$ cat src/rtl/pipelined_long_divider_if.sv
// Operand/result bundle for the pipelined long divider.
// master: issues operands and observes results (arithmetic unit front end).
// slave : the divider itself.
//   dividend_i, divisor_i : unsigned operands
//   valid_entry_i         : operands valid this cycle
//   quotient_o            : unsigned quotient
//   remainder_o           : unsigned remainder
//   divide_by_zero_o      : divisor was zero, qualified by data_valid_o
//   data_valid_o          : results valid this cycle
interface pipelined_long_divider_if #(
    parameter int unsigned DATA_WIDTH = 16
) ();
    logic [DATA_WIDTH-1:0] dividend_i;
    logic [DATA_WIDTH-1:0] divisor_i;
    logic                  valid_entry_i;
    logic [DATA_WIDTH-1:0] quotient_o;
    logic [DATA_WIDTH-1:0] remainder_o;
    logic                  divide_by_zero_o;
    logic                  data_valid_o;

    modport master (
        output dividend_i, divisor_i, valid_entry_i,
        input  quotient_o, remainder_o, divide_by_zero_o, data_valid_o
    );

    modport slave (
        input  dividend_i, divisor_i, valid_entry_i,
        output quotient_o, remainder_o, divide_by_zero_o, data_valid_o
    );
endinterface

$ cat src/rtl/pipelined_long_divider.sv
// Unsigned pipelined restoring long divider.
// Each of PIPELINE_DEPTH register stages resolves DATA_WIDTH/PIPELINE_DEPTH
// quotient bits MSB-first; one operation accepted per enabled cycle, latency
// PIPELINE_DEPTH enabled cycles, no backpressure.
// Ports:
//   clk_i    : rising-edge clock
//   rst_n_i  : asynchronous active-low reset, clears every stage
//   clk_en_i : global enable, low freezes all registers
//   bus      : operand/result bundle (slave side)
module pipelined_long_divider #(
    parameter int unsigned DATA_WIDTH     = 16,
    parameter int unsigned PIPELINE_DEPTH = 4
) (
    input  logic                     clk_i,
    input  logic                     rst_n_i,
    input  logic                     clk_en_i,
    pipelined_long_divider_if.slave  bus
);
    localparam int unsigned DW             = DATA_WIDTH;
    localparam int unsigned BITS_PER_STAGE = DATA_WIDTH / PIPELINE_DEPTH;
    localparam int unsigned LAST           = PIPELINE_DEPTH - 1;

    // Reject configurations that would leave quotient bits unresolved.
    if ((PIPELINE_DEPTH == 0) || (DATA_WIDTH % PIPELINE_DEPTH != 0)) begin : g_bad_cfg
        $error("DATA_WIDTH must be a multiple of PIPELINE_DEPTH (>=1)");
    end

    // Stage registers: partial remainder (one guard bit), unconsumed dividend
    // bits, divisor, quotient so far, divide-by-zero flag, valid bit.
    logic [DW:0]   rem_q [PIPELINE_DEPTH];
    logic [DW-1:0] dvd_q [PIPELINE_DEPTH];
    logic [DW-1:0] dvs_q [PIPELINE_DEPTH];
    logic [DW-1:0] quo_q [PIPELINE_DEPTH];
    logic          dbz_q [PIPELINE_DEPTH];
    logic          vld_q [PIPELINE_DEPTH];

    // Stage inputs and next-state values.
    logic [DW:0]   rem_s [PIPELINE_DEPTH];
    logic [DW-1:0] dvd_s [PIPELINE_DEPTH];
    logic [DW-1:0] dvs_s [PIPELINE_DEPTH];
    logic [DW-1:0] quo_s [PIPELINE_DEPTH];
    logic          dbz_s [PIPELINE_DEPTH];
    logic          vld_s [PIPELINE_DEPTH];

    logic [DW:0]   rem_d [PIPELINE_DEPTH];
    logic [DW-1:0] dvd_d [PIPELINE_DEPTH];
    logic [DW-1:0] dvs_d [PIPELINE_DEPTH];
    logic [DW-1:0] quo_d [PIPELINE_DEPTH];
    logic          dbz_d [PIPELINE_DEPTH];
    logic          vld_d [PIPELINE_DEPTH];

    // Restoring division iterations for every stage.
    always_comb begin
        logic [DW:0]   rem;
        logic [DW-1:0] dvd;
        logic [DW-1:0] quo;

        rem   = '0;
        dvd   = '0;
        quo   = '0;
        rem_s = '{default: '0};
        dvd_s = '{default: '0};
        dvs_s = '{default: '0};
        quo_s = '{default: '0};
        dbz_s = '{default: 1'b0};
        vld_s = '{default: 1'b0};
        rem_d = '{default: '0};
        dvd_d = '{default: '0};
        dvs_d = '{default: '0};
        quo_d = '{default: '0};
        dbz_d = '{default: 1'b0};
        vld_d = '{default: 1'b0};

        // Stage 0 consumes the operands directly with an empty partial remainder.
        rem_s[0] = '0;
        dvd_s[0] = bus.dividend_i;
        dvs_s[0] = bus.divisor_i;
        quo_s[0] = '0;
        dbz_s[0] = bus.valid_entry_i && (bus.divisor_i == '0);
        vld_s[0] = bus.valid_entry_i;

        for (int unsigned k = 1; k < PIPELINE_DEPTH; k++) begin
            rem_s[k] = rem_q[k-1];
            dvd_s[k] = dvd_q[k-1];
            dvs_s[k] = dvs_q[k-1];
            quo_s[k] = quo_q[k-1];
            dbz_s[k] = dbz_q[k-1];
            vld_s[k] = vld_q[k-1];
        end

        for (int unsigned k = 0; k < PIPELINE_DEPTH; k++) begin
            rem = rem_s[k];
            dvd = dvd_s[k];
            quo = quo_s[k];
            for (int unsigned i = 0; i < BITS_PER_STAGE; i++) begin
                rem = {rem[DW-1:0], dvd[DW-1]};
                dvd = {dvd[DW-2:0], 1'b0};
                if (rem >= {1'b0, dvs_s[k]}) begin
                    rem = rem - {1'b0, dvs_s[k]};
                    quo = {quo[DW-2:0], 1'b1};
                end else begin
                    quo = {quo[DW-2:0], 1'b0};
                end
            end
            rem_d[k] = rem;
            dvd_d[k] = dvd;
            dvs_d[k] = dvs_s[k];
            quo_d[k] = quo;
            dbz_d[k] = dbz_s[k];
            vld_d[k] = vld_s[k];
        end

        // A zero divisor already yields all-ones and R == dividend, since every
        // dividend bit is shifted into R; the quotient is pinned regardless.
        if (dbz_d[LAST]) begin
            quo_d[LAST] = '1;
        end
        // Bubbles leave zeroed results so outputs only show real data.
        if (!vld_d[LAST]) begin
            quo_d[LAST] = '0;
            rem_d[LAST] = '0;
        end
    end

    // Stage registers; clk_en_i low freezes the whole pipe, valid bits included.
    always_ff @(posedge clk_i or negedge rst_n_i) begin
        if (!rst_n_i) begin
            rem_q <= '{default: '0};
            dvd_q <= '{default: '0};
            dvs_q <= '{default: '0};
            quo_q <= '{default: '0};
            dbz_q <= '{default: 1'b0};
            vld_q <= '{default: 1'b0};
        end else if (clk_en_i) begin
            rem_q <= rem_d;
            dvd_q <= dvd_d;
            dvs_q <= dvs_d;
            quo_q <= quo_d;
            dbz_q <= dbz_d;
            vld_q <= vld_d;
        end
    end

    assign bus.quotient_o       = quo_q[LAST];
    assign bus.remainder_o      = rem_q[LAST][DW-1:0];
    assign bus.divide_by_zero_o = dbz_q[LAST];
    assign bus.data_valid_o     = vld_q[LAST];
endmodule

$ cat src/flat_wrapper.sv
// flat-port wrapper written by rule: the top's interface ports become plain ports
module pipelined_long_divider_flat 
#(
    parameter int unsigned DATA_WIDTH     = 16,
    parameter int unsigned PIPELINE_DEPTH = 4
)
  (clk_i, rst_n_i, clk_en_i, bus_dividend_i, bus_divisor_i, bus_valid_entry_i, bus_quotient_o, bus_remainder_o, bus_divide_by_zero_o, bus_data_valid_o);
  pipelined_long_divider_if #(.DATA_WIDTH(DATA_WIDTH)) bus_i ();
  input  logic clk_i;
  input  logic rst_n_i;
  input  logic clk_en_i;
  input wire logic [$bits(bus_i.dividend_i)-1:0] bus_dividend_i;
  input wire logic [$bits(bus_i.divisor_i)-1:0] bus_divisor_i;
  input wire logic [$bits(bus_i.valid_entry_i)-1:0] bus_valid_entry_i;
  output wire logic [$bits(bus_i.quotient_o)-1:0] bus_quotient_o;
  output wire logic [$bits(bus_i.remainder_o)-1:0] bus_remainder_o;
  output wire logic [$bits(bus_i.divide_by_zero_o)-1:0] bus_divide_by_zero_o;
  output wire logic [$bits(bus_i.data_valid_o)-1:0] bus_data_valid_o;
  assign bus_i.dividend_i = bus_dividend_i;
  assign bus_i.divisor_i = bus_divisor_i;
  assign bus_i.valid_entry_i = bus_valid_entry_i;
  assign bus_quotient_o = bus_i.quotient_o;
  assign bus_remainder_o = bus_i.remainder_o;
  assign bus_divide_by_zero_o = bus_i.divide_by_zero_o;
  assign bus_data_valid_o = bus_i.data_valid_o;
  pipelined_long_divider #(.DATA_WIDTH(DATA_WIDTH), .PIPELINE_DEPTH(PIPELINE_DEPTH)) u_core (.clk_i(clk_i), .rst_n_i(rst_n_i), .clk_en_i(clk_en_i), .bus(bus_i));
endmodule
$ cat config.mk
export PLATFORM = asap7
export DESIGN_NAME = pipelined_long_divider_flat
export DESIGN_NICKNAME = d
export VERILOG_FILES = /design/src/rtl/pipelined_long_divider_if.sv /design/src/rtl/pipelined_long_divider.sv /design/src/flat_wrapper.sv
export SDC_FILE = /design/constraint.sdc
export NUM_CORES = 1
export LEC_CHECK = 0
export BUFFER_PORTS_ARGS = -buffer_cell BUFx2_ASAP7_75t_R
export CAP_MARGIN = 30
export CELL_PAD_IN_SITES_DETAIL_PLACEMENT = 1
export CELL_PAD_IN_SITES_GLOBAL_PLACEMENT = 2
export CORE_MARGIN = 1.2
export CORE_UTILIZATION = 43
export CORNER = WC
export CTS_BUF_LIST = BUFx4_ASAP7_75t_R BUFx8_ASAP7_75t_R BUFx16f_ASAP7_75t_R
export DETAILED_ROUTE_END_ITERATION = 7
export MAX_ROUTING_LAYER = M5
export PLACE_DENSITY = 0.82
export SYNTH_ARGS = -nofsm -noshare
export SYNTH_HDL_FRONTEND = slang
export SYNTH_SLANG_ARGS = --single-unit
$ cat constraint.sdc
# times in ps, capacitances in fF
create_clock -name clk_i -period 2180 [get_ports clk_i]
set_clock_uncertainty 5 [all_clocks]
set_input_delay 218 -clock clk_i [delete_from_list [all_inputs] [get_ports clk_i]]
set_output_delay 218 -clock clk_i [all_outputs]
set_load 1 [all_outputs]
==> metrics, run 1 <==
status complete, no violations; library cell with the largest summed area after synthesis DFFASRHQNx1_ASAP7_75t_R; die area 949 sq um; Sequential Area 65.2 sq um; global-route wire length before repair 13,900 microns; maximum fanout along the worst path 32; asr flop ratio synth 100%; fmax 482 MHz; WP data arrival 2155 ps; final count of hold timing violations 0; placed cell count 3,166; r2r endpoint u_core.rem_q[32]$_DFFE_PN0P_; Avg Inst Size Synth 0.123 sq um; M2 wire length 3670 microns; Mapped Cells 2,822; number of violations reported at the end of detailed-routing iteration 0 627; total negative slack for setup checks 0 ps; number of fill cells in the layout 5,218; Register-to-Register Path Depth 31; compound-gate portion of the synthesized area 30.1%; pins over their slew limit 0; post-layout minimum cycle time 2074 ps; sum of M3 wire segment lengths after detailed routing 4750 microns; origin of the worst setup path u_core.dvs_d[20]$_DFFE_PN0P_; Vert. Die Dim 30.8 microns; final HPWL from detailed placement 7330 microns; residual antenna-violating net count after detailed routing 0; count of cell types in the netlist 53; area of the mapped netlist 347 sq um; amount of wire on M4 after detailed routing 702 microns; Post-CTS Repair Setup Buffers 0; Via density 8.46; clock tree from TritonCTS built; register area share after synthesis 18.8%; standard cell with the maximum stage delay on the critical path DFFASRHQNx1_ASAP7_75t_R; total core area 796 sq um; post-synthesis xor/xnor area fraction 12.3%; number of port buffers 69; number of search-and-repair iterations in the first detailed-routing pass 4; clock transition at the register clock pins on the worst setup and hold paths after CTS 23 ps; worst max-slew margin expressed relative to the limit 21.1%; signed area change from the synthesized netlist to the final layout 5.06%; Max Buffers Root-to-Sink 2; endpoint kind of the worst setup timing path flop; final estimated routing congestion in global placement 0.708; non-filler instance count after layout 3,198; period utilisation layout 95.2%; clk sinks 172; number of antenna cells inserted 0; vias in the first global route 24,800; number of buffers inserted during clock tree synthesis 17; number of primary I/O pins 70; pin slew with the least headroom to its limit 252 ps; area of the multi-input gates 257 sq um; total routed wirelength 9250 microns; number of setup violations in the final report 0; category of the worst setup path launch point flop; CTS Root Buffer Type BUFx8_ASAP7_75t_R; Total GRT Usage 14.8%; most frequent cells in the layout NAND2x1_ASAP7_75t_R (252), XNOR2x2_ASAP7_75t_R (232), AO21x1_ASAP7_75t_R (229), AND2x2_ASAP7_75t_R (201), OA21x2_ASAP7_75t_R (178); simple logic cell fraction of the synthesized area 28.3%; HP Class flop to flop; required time of the worst setup path 2261 ps; pin count of the biggest net entering global routing 82; ranking of synthesized cells by area DFFASRHQNx1_ASAP7_75t_R (19%), XNOR2x2_ASAP7_75t_R (11%), NAND2x1_ASAP7_75t_R (6.4%); x dimension of the die 30.8 microns; vias after detailed routing 27,000; post-DR wirelength/cell 2.89 microns; arithmetic-cell share of the synthesized area counting full adders, half adders and majority gates 3.43%; most common library cell in the layout ignoring fill and taps NAND2x1_ASAP7_75t_R; maximum single-stage delay on the critical path 151 ps; drt drc 0; largest family of logic cells by synthesized area compound AO/OA/AOI/OAI gates; layout cell share with drive strength beyond 1 38.3%; Congestion Overflow GR 0; fraction of post-synthesis cell area in the top cell type by area 18.8%; nets@finish 2,974; worst path setup slack after routing 106 ps; Post-Route Hold Slack 77.0 ps; Synthesis Warnings 1; dominant register cell in the synthesized netlist DFFASRHQNx1_ASAP7_75t_R; internal reg-to-reg setup slack 106 ps; launch point of the worst reg-to-reg path u_core.dvs_d[20]$_DFFE_PN0P_; RSZ-0062 raised after global routing false; std cell rows 104; source-to-sink clock delay at the later pin of the worst-skew pair 126 ps; initial cell density of the core 43.6%; Max Cap Violations 0; synthesized flop and latch total 172; crit path capture u_core.rem_q[32]$_DFFE_PN0P_; worst setup slack after placement 97.8 ps; critical setup path kind flop to flop; number of H-tree levels 4
[cells in the mapped netlist, types with 6 or more instances]
cell                     number
OAI21x1_ASAP7_75t_R          72
NOR3x1_ASAP7_75t_R           24
OR3x1_ASAP7_75t_R           102
OR5x1_ASAP7_75t_R            30
AO22x1_ASAP7_75t_R           42
NOR2x1_ASAP7_75t_R           96
OR2x2_ASAP7_75t_R            77
OA22x2_ASAP7_75t_R            7
OA211x2_ASAP7_75t_R          70
OR4x1_ASAP7_75t_R            41
OA31x2_ASAP7_75t_R           20
AND5x1_ASAP7_75t_R           21
AO21x1_ASAP7_75t_R          230
AOI211x1_ASAP7_75t_R         27
DFFASRHQNx1_ASAP7_75t_R     172
NAND2x1_ASAP7_75t_R         252
AOI21x1_ASAP7_75t_R          69
AO31x2_ASAP7_75t_R           25
BUFx3_ASAP7_75t_R            23
OA21x2_ASAP7_75t_R          178
AO221x1_ASAP7_75t_R          35
AO211x2_ASAP7_75t_R          29
OAI22x1_ASAP7_75t_R           6
MAJx2_ASAP7_75t_R            69
XOR2x2_ASAP7_75t_R           28
AND3x1_ASAP7_75t_R          104
AND4x1_ASAP7_75t_R           64
BUFx2_ASAP7_75t_R           190
AND2x2_ASAP7_75t_R          201
FAx1_ASAP7_75t_R             14
NAND3x1_ASAP7_75t_R          25
AO32x1_ASAP7_75t_R           25
INVx1_ASAP7_75t_R           171
AOI22x1_ASAP7_75t_R          11
XNOR2x2_ASAP7_75t_R         232
[layout make-up]
| type | instances | area share [%] |
|---|---|---|
| Multi-Input combinational cell | 2255 | 70.6 |
| Clock buffer | 18 | 1.50 |
| Tie cell | 172 | 2.06 |
| Inverter | 175 | 2.13 |
| Timing Repair Buffer | 131 | 2.74 |
| Clock inverter | 14 | 0.992 |
| Sequential cell | 172 | 17.9 |
| Tap cell | 261 | 2.09 |
[worst min-delay path by stage]
stage                                     startpoint                                    end  slack (ps)  cells past startpoint
2_1_floorplan           u_core.quo_q[20]$_DFFE_PN0P_           u_core.quo_q[20]$_DFFE_PN0P_          74                      1
3_3_place_gp            u_core.quo_q[26]$_DFFE_PN0P_           u_core.quo_q[26]$_DFFE_PN0P_          77                      1
3_5_place_dp            u_core.quo_q[23]$_DFFE_PN0P_           u_core.quo_q[23]$_DFFE_PN0P_          77                      1
4_1_cts                 u_core.quo_q[23]$_DFFE_PN0P_           u_core.quo_q[23]$_DFFE_PN0P_          77                      1
5_1_grt        u_core.bus.remainder_o[8]$_DFFE_PN0P_  u_core.bus.remainder_o[8]$_DFFE_PN0P_          81                      1
6_report                u_core.quo_q[22]$_DFFE_PN0P_           u_core.quo_q[22]$_DFFE_PN0P_          77                      1
[sequential cells by signal (all words and copies together) (netlist names)]
signal and cells:
u_core.dvs_d 48, u_core.quo_q 24, u_core.dbz_d 3, u_core.vld_d 3, u_core.rem_q 36, u_core.dvd_d 12, u_core.bus.quotient_o 16, u_core.bus.remainder_o 16
u_core.bus.divide_by_zero_o 1, u_core.bus.data_valid_o 1, u_core.dvd_q 12
[metal layers]
layer  track usage [%]  up-vias  share of wire (%)
M1                   -    10000                  -
M2                26.8    15600                 40
M7                   -        -                  0
M4                1.94      124                7.6
M6                   -        0                  0
M3                24.5     1239                 51
M5                1.54        0                1.4
[worst max-delay path, delay by kind of cell (launching register included)]
kind / cells / cell delay (ps)
compound gates: 13 / 700
simple gates: 9 / 582
buf+inv: 3 / 267
xor+xnor: 4 / 215
flops: 1 / 151
fa+ha+maj: 2 / 105
[through the flow]
| step | cell area (sq um) | utilization (%) |
|---|---|---|
| 4_1_cts | 364 | 45.8 |
| 3_3_place_gp | 355 | 44.6 |
| 5_1_grt | 364 | 45.8 |
| 6_report | 364 | 45.8 |
| 3_5_place_dp | 355 | 44.6 |
| 2_1_floorplan | 354 | - |
[timing repair]
| action | in CTS | in global routing |
|---|---|---|
| setup endpoints to repair | 0 | 2 |
| hold buffers | 0 | 0 |
| resized for setup | 0 | 1 |
[cells by family after synthesis]
family	count (synthesis)
AND/OR/NAND/NOR	1044
AO/OA/AOI/OAI	863
buffers and inverters	394
XOR/XNOR	265
flip-flops	172
adder cells (fa/ha/maj)	83
other	1
Power of run 1 is left out: the tool's default activity adds up to more than one toggle a clock period on the data nets, which glitch-free logic cannot reach.
==> inputs of run 2 (changes only) <==
CAP_MARGIN = 0   (was 30)
RECOVER_POWER = 100   (was default)
==> metrics, run 2 (synthesis gave the netlist of run 1 again) <==
maximum fanout along the worst path 32; Total GRT Usage 14.8%; pin slew with the least headroom to its limit 796 ps; most frequent cells in the layout NAND2x1_ASAP7_75t_R (252), XNOR2x2_ASAP7_75t_R (232), AO21x1_ASAP7_75t_R (229), AND2x2_ASAP7_75t_R (201), OA21x2_ASAP7_75t_R (178); status finished, violations left; worst path setup slack after routing 92.8 ps; number of port buffers 69; number of search-and-repair iterations in the first detailed-routing pass 4; CTS Root Buffer Type BUFx8_ASAP7_75t_R; Vert. Die Dim 30.8 microns; standard cell with the maximum stage delay on the critical path DFFASRHQNx1_ASAP7_75t_R; total routed wirelength 9250 microns; post-DR wirelength/cell 2.89 microns; Via density 8.44; WP data arrival 2163 ps; layout cell share with drive strength beyond 1 38.2%; number of H-tree levels 4; top cell family by delay on the critical path compound AO/OA/AOI/OAI gates; residual antenna-violating net count after detailed routing 0; # hold bufs at CTS 0; pin count of the biggest net entering global routing 82; flip-flop count of the largest register, all copies and words added 48; number of antenna cells inserted 0; endpoint kind of the worst setup timing path flop; worst max-slew margin expressed relative to the limit -149%; clk sinks 172; Sequential Area 65.2 sq um; total negative slack for setup checks 0 ps; global-route wire length before repair 13,900 microns; required time of the worst setup path 2256 ps; std cell rows 104; Congestion Overflow GR 0; number of setup violations in the final report 0; maximum single-stage delay on the critical path 145 ps; number of violations reported at the end of detailed-routing iteration 0 631; final estimated routing congestion in global placement 0.708; most common library cell in the layout ignoring fill and taps NAND2x1_ASAP7_75t_R; nets@finish 2,974; vias after detailed routing 27,000; HP Class flop to flop; period utilisation layout 95.7%; pins over their slew limit 386; total core area 796 sq um; number of fill cells in the layout 5,226; category of the worst setup path launch point flop; die area 949 sq um; Post-CTS Repair Setup Buffers 0; initial cell density of the core 43.6%; number of primary I/O pins 70; failing checks max-capacitance violations, max-slew violations; RSZ-0062 raised after global routing false; Buf/Inv on CP 3; final HPWL from detailed placement 7330 microns; final count of hold timing violations 0; clock transition at the register clock pins on the worst setup and hold paths after CTS 23 ps; clock tree from TritonCTS built; x dimension of the die 30.8 microns; area of the multi-input gates 257 sq um; source-to-sink clock delay at the later pin of the worst-skew pair 126 ps; critical setup path kind flop to flop; number of buffers inserted during clock tree synthesis 17; Max Buffers Root-to-Sink 2; drt drc 0; signed area change from the synthesized netlist to the final layout 4.93%; post-layout minimum cycle time 2087 ps; Final Core Density 45.7%; vias in the first global route 24,800; Max Cap Violations 1; fmax 479 MHz; worst setup slack after placement 97.8 ps
[run 2: cell types whose count changed in the layout (fill, tap and decap cells not counted)]
cell,delta
INVx4_ASAP7_75t_R,-1
BUFx2_ASAP7_75t_R,+8
BUFx8_ASAP7_75t_R,-2
INVx2_ASAP7_75t_R,-1
BUFx3_ASAP7_75t_R,-2
BUFx5_ASAP7_75t_R,-4
INVx1_ASAP7_75t_R,+2
[run 2: worst paths after layout]
| kind | start | endpoint | slack [ps] | depth (start not counted) |
|---|---|---|---|---|
| setup / recovery | u_core.rem_q[40]$_DFFE_PN0P_ | u_core.rem_q[32]$_DFFE_PN0P_ | 93 | 30 |
| hold / removal | u_core.quo_q[22]$_DFFE_PN0P_ | u_core.quo_q[22]$_DFFE_PN0P_ | 77 | 1 |
| setup reg to reg | u_core.rem_q[40]$_DFFE_PN0P_ | u_core.rem_q[32]$_DFFE_PN0P_ | 93 | 30 |
| hold reg to reg | u_core.quo_q[22]$_DFFE_PN0P_ | u_core.quo_q[22]$_DFFE_PN0P_ | 77 | 1 |
| max in group asynchronous | rst_n_i | u_core.dvd_d[44]$_DFFE_PN0P_ | 1613 | 2 |
| min in group asynchronous | rst_n_i | u_core.bus.remainder_o[15]$_DFFE_PN0P_ | 172 | 1 |
[run 2: layer usage]
metal  vias up  track usage [%]  wire (microns)
M7           -                -               0
M6           0                -               0
M5           0             1.54             132
M4         118             1.94             667
M3        1252             24.5            4750
M2       15600             26.8            3700
M1       10000                -               -
[run 2: worst register-to-register path: cells and delay by family, from the launching register on]
kind	cells	stage delay, ps
compound gates	12	669
flops	1	145
simple gates	9	666
buf+inv	3	237
fa+ha+maj	2	106
xor+xnor	4	218
[run 2: per-stage QoR]
step,hold WS (ps),instance area (sq um),instances
final,77.2,364,3198
after global routing,80.8,364,3198
after CTS,77.3,364,3198
after detailed placement,77.5,355,3166
after global placement,76.6,355,3166
after floorplan,74.0,354,2993
[run 2: timing repair]
item,CTS,global route
endpoints found under the setup margin,0,2
resized for setup,0,1
hold endpoints to repair,0,0
[run 2: final cells by class]
type	instances	share of cell area [%]
multi-input cells	2255	70.7
well taps	261	2.09
inverters	175	2.11
clock buffers	18	1.51
repair buffers	131	2.63
clock inverters	14	0.993
flip-flops and latches	172	17.9
tie cells	172	2.07
Power of run 2 is left out for the same reason.
==> inputs of run 3 (changes only) <==
BUFFER_PORTS_ARGS = -buffer_cell BUFx3_ASAP7_75t_R   (was -buffer_cell BUFx2_ASAP7_75t_R)
CORE_MARGIN = default   (was 1.2)
==> metrics, run 3 (synthesis gave the netlist of run 1 again) <==
layout cell share with drive strength beyond 1 38.2%; failing checks max-slew violations; number of search-and-repair iterations in the first detailed-routing pass 4; nets@finish 2,976; pin slew with the least headroom to its limit 704 ps; endpoint kind of the worst setup timing path flop; residual antenna-violating net count after detailed routing 0; clock tree from TritonCTS built; pins over their slew limit 332; fmax 482 MHz; Congestion Overflow GR 0; Sequential Area 65.2 sq um; global-route wire length before repair 13,800 microns; clk sinks 172; drt drc 0; number of violations reported at the end of detailed-routing iteration 0 525; WP data arrival 2154 ps; number of setup violations in the final report 0; standard cell with the maximum stage delay on the critical path DFFASRHQNx1_ASAP7_75t_R; final HPWL from detailed placement 7190 microns; most common library cell in the layout ignoring fill and taps NAND2x1_ASAP7_75t_R; CTS Root Buffer Type BUFx8_ASAP7_75t_R; worst setup slack after placement 160 ps; die area 924 sq um; number of buffers inserted during clock tree synthesis 17; maximum fanout along the worst path 23; status finished, violations left; M2 wire length 3700 microns; category of the worst setup path launch point flop; post-layout minimum cycle time 2075 ps; x dimension of the die 30.4 microns; vias in the first global route 24,900; total negative slack for setup checks 0 ps; most frequent cells in the layout NAND2x1_ASAP7_75t_R (252), XNOR2x2_ASAP7_75t_R (232), AO21x1_ASAP7_75t_R (230), AND2x2_ASAP7_75t_R (201), OA21x2_ASAP7_75t_R (178); source-to-sink clock delay at the later pin of the worst-skew pair 126 ps; final count of hold timing violations 0; flip-flop count of the largest register, all copies and words added 48; internal reg-to-reg setup slack 105 ps; total routed wirelength 9090 microns; number of gates resized after cts 0; post-DR wirelength/cell 2.84 microns; signed area change from the synthesized netlist to the final layout 4.83%; total core area 796 sq um; vias after detailed routing 27,200; worst max-slew margin expressed relative to the limit -120%; maximum single-stage delay on the critical path 149 ps; Max Buffers Root-to-Sink 2; std cell rows 104; number of primary I/O pins 70; final estimated routing congestion in global placement 0.687; worst path setup slack after routing 105 ps; initial cell density of the core 43.6%; amount of wire on M4 after detailed routing 630 microns; # hold bufs at CTS 0; HP Class flop to flop; Post-CTS Repair Setup Buffers 0; pin count of the biggest net entering global routing 79; area of the multi-input gates 257 sq um; clock transition at the register clock pins on the worst setup and hold paths after CTS 22 ps; Max Cap Violations 0; number of H-tree levels 4; number of port buffers 69; number of antenna cells inserted 0; RSZ-0062 raised after global routing false; number of fill cells in the layout 5,305; Vert. Die Dim 30.4 microns; required time of the worst setup path 2259 ps; sum of M3 wire segment lengths after detailed routing 4620 microns; period utilisation layout 95.2%; critical setup path kind flop to flop; Total GRT Usage 15.0%; Via density 8.50
-- run 3: layer usage --
| metal | track usage [%] | up-vias | part of all wire, % |
|---|---|---|---|
| M4 | 1.62 | 117 | 6.9 |
| M1 | - | 10000 | - |
| M5 | 1.58 | 0 | 1.5 |
| M2 | 27.7 | 15700 | 41 |
| M3 | 24.7 | 1325 | 51 |
| M6 | - | 0 | 0 |
| M7 | - | - | 0 |
-- run 3: cell type report --
cell class                 count  share of cell area, %
tap                          261                   2.09
multi-input combinational   2255                   70.7
inverter                     175                   2.12
clock buffer                  18                   1.49
tie                          172                   2.07
sequential                   172                   17.9
clock inverter                14                  0.758
timing repair buffer         133                   2.81
-- run 3: through the flow --
step                instance area, sq um  hold slack, ps  utilization [%]  instances
finish                               364            76.1             45.7       3200
global placement                     357            76.6             44.8       3168
floorplan                            354            74.0                -       2993
global route                         364            79.1             45.7       3200
CTS                                  365            77.7             45.8       3200
detailed placement                   357            77.8             44.8       3168
-- run 3: final timing paths --
kind                                         startpoint                                endpoint  depth (start not counted)
min                        u_core.quo_q[26]$_DFFE_PN0P_            u_core.quo_q[26]$_DFFE_PN0P_                          1
max in group asynchronous                       rst_n_i            u_core.dvs_d[28]$_DFFE_PN0P_                          3
max                        u_core.rem_q[40]$_DFFE_PN0P_            u_core.rem_q[23]$_DFFE_PN0P_                         29
min in group asynchronous                       rst_n_i  u_core.bus.remainder_o[14]$_DFFE_PN0P_                          1
min reg2reg                u_core.quo_q[26]$_DFFE_PN0P_            u_core.quo_q[26]$_DFFE_PN0P_                          1
max reg2reg                u_core.rem_q[40]$_DFFE_PN0P_            u_core.rem_q[23]$_DFFE_PN0P_                         29
-- run 3: worst max-delay path, delay by kind of cell, from the launching register on --
| family | cells | cell delay (ps) |
|---|---|---|
| flip-flops | 1 | 149 |
| XOR/XNOR | 3 | 164 |
| buffers and inverters | 4 | 272 |
| AO/OA/AOI/OAI | 8 | 497 |
| AND/OR/NAND/NOR | 14 | 923 |
Power of run 3 is left out for the same reason.
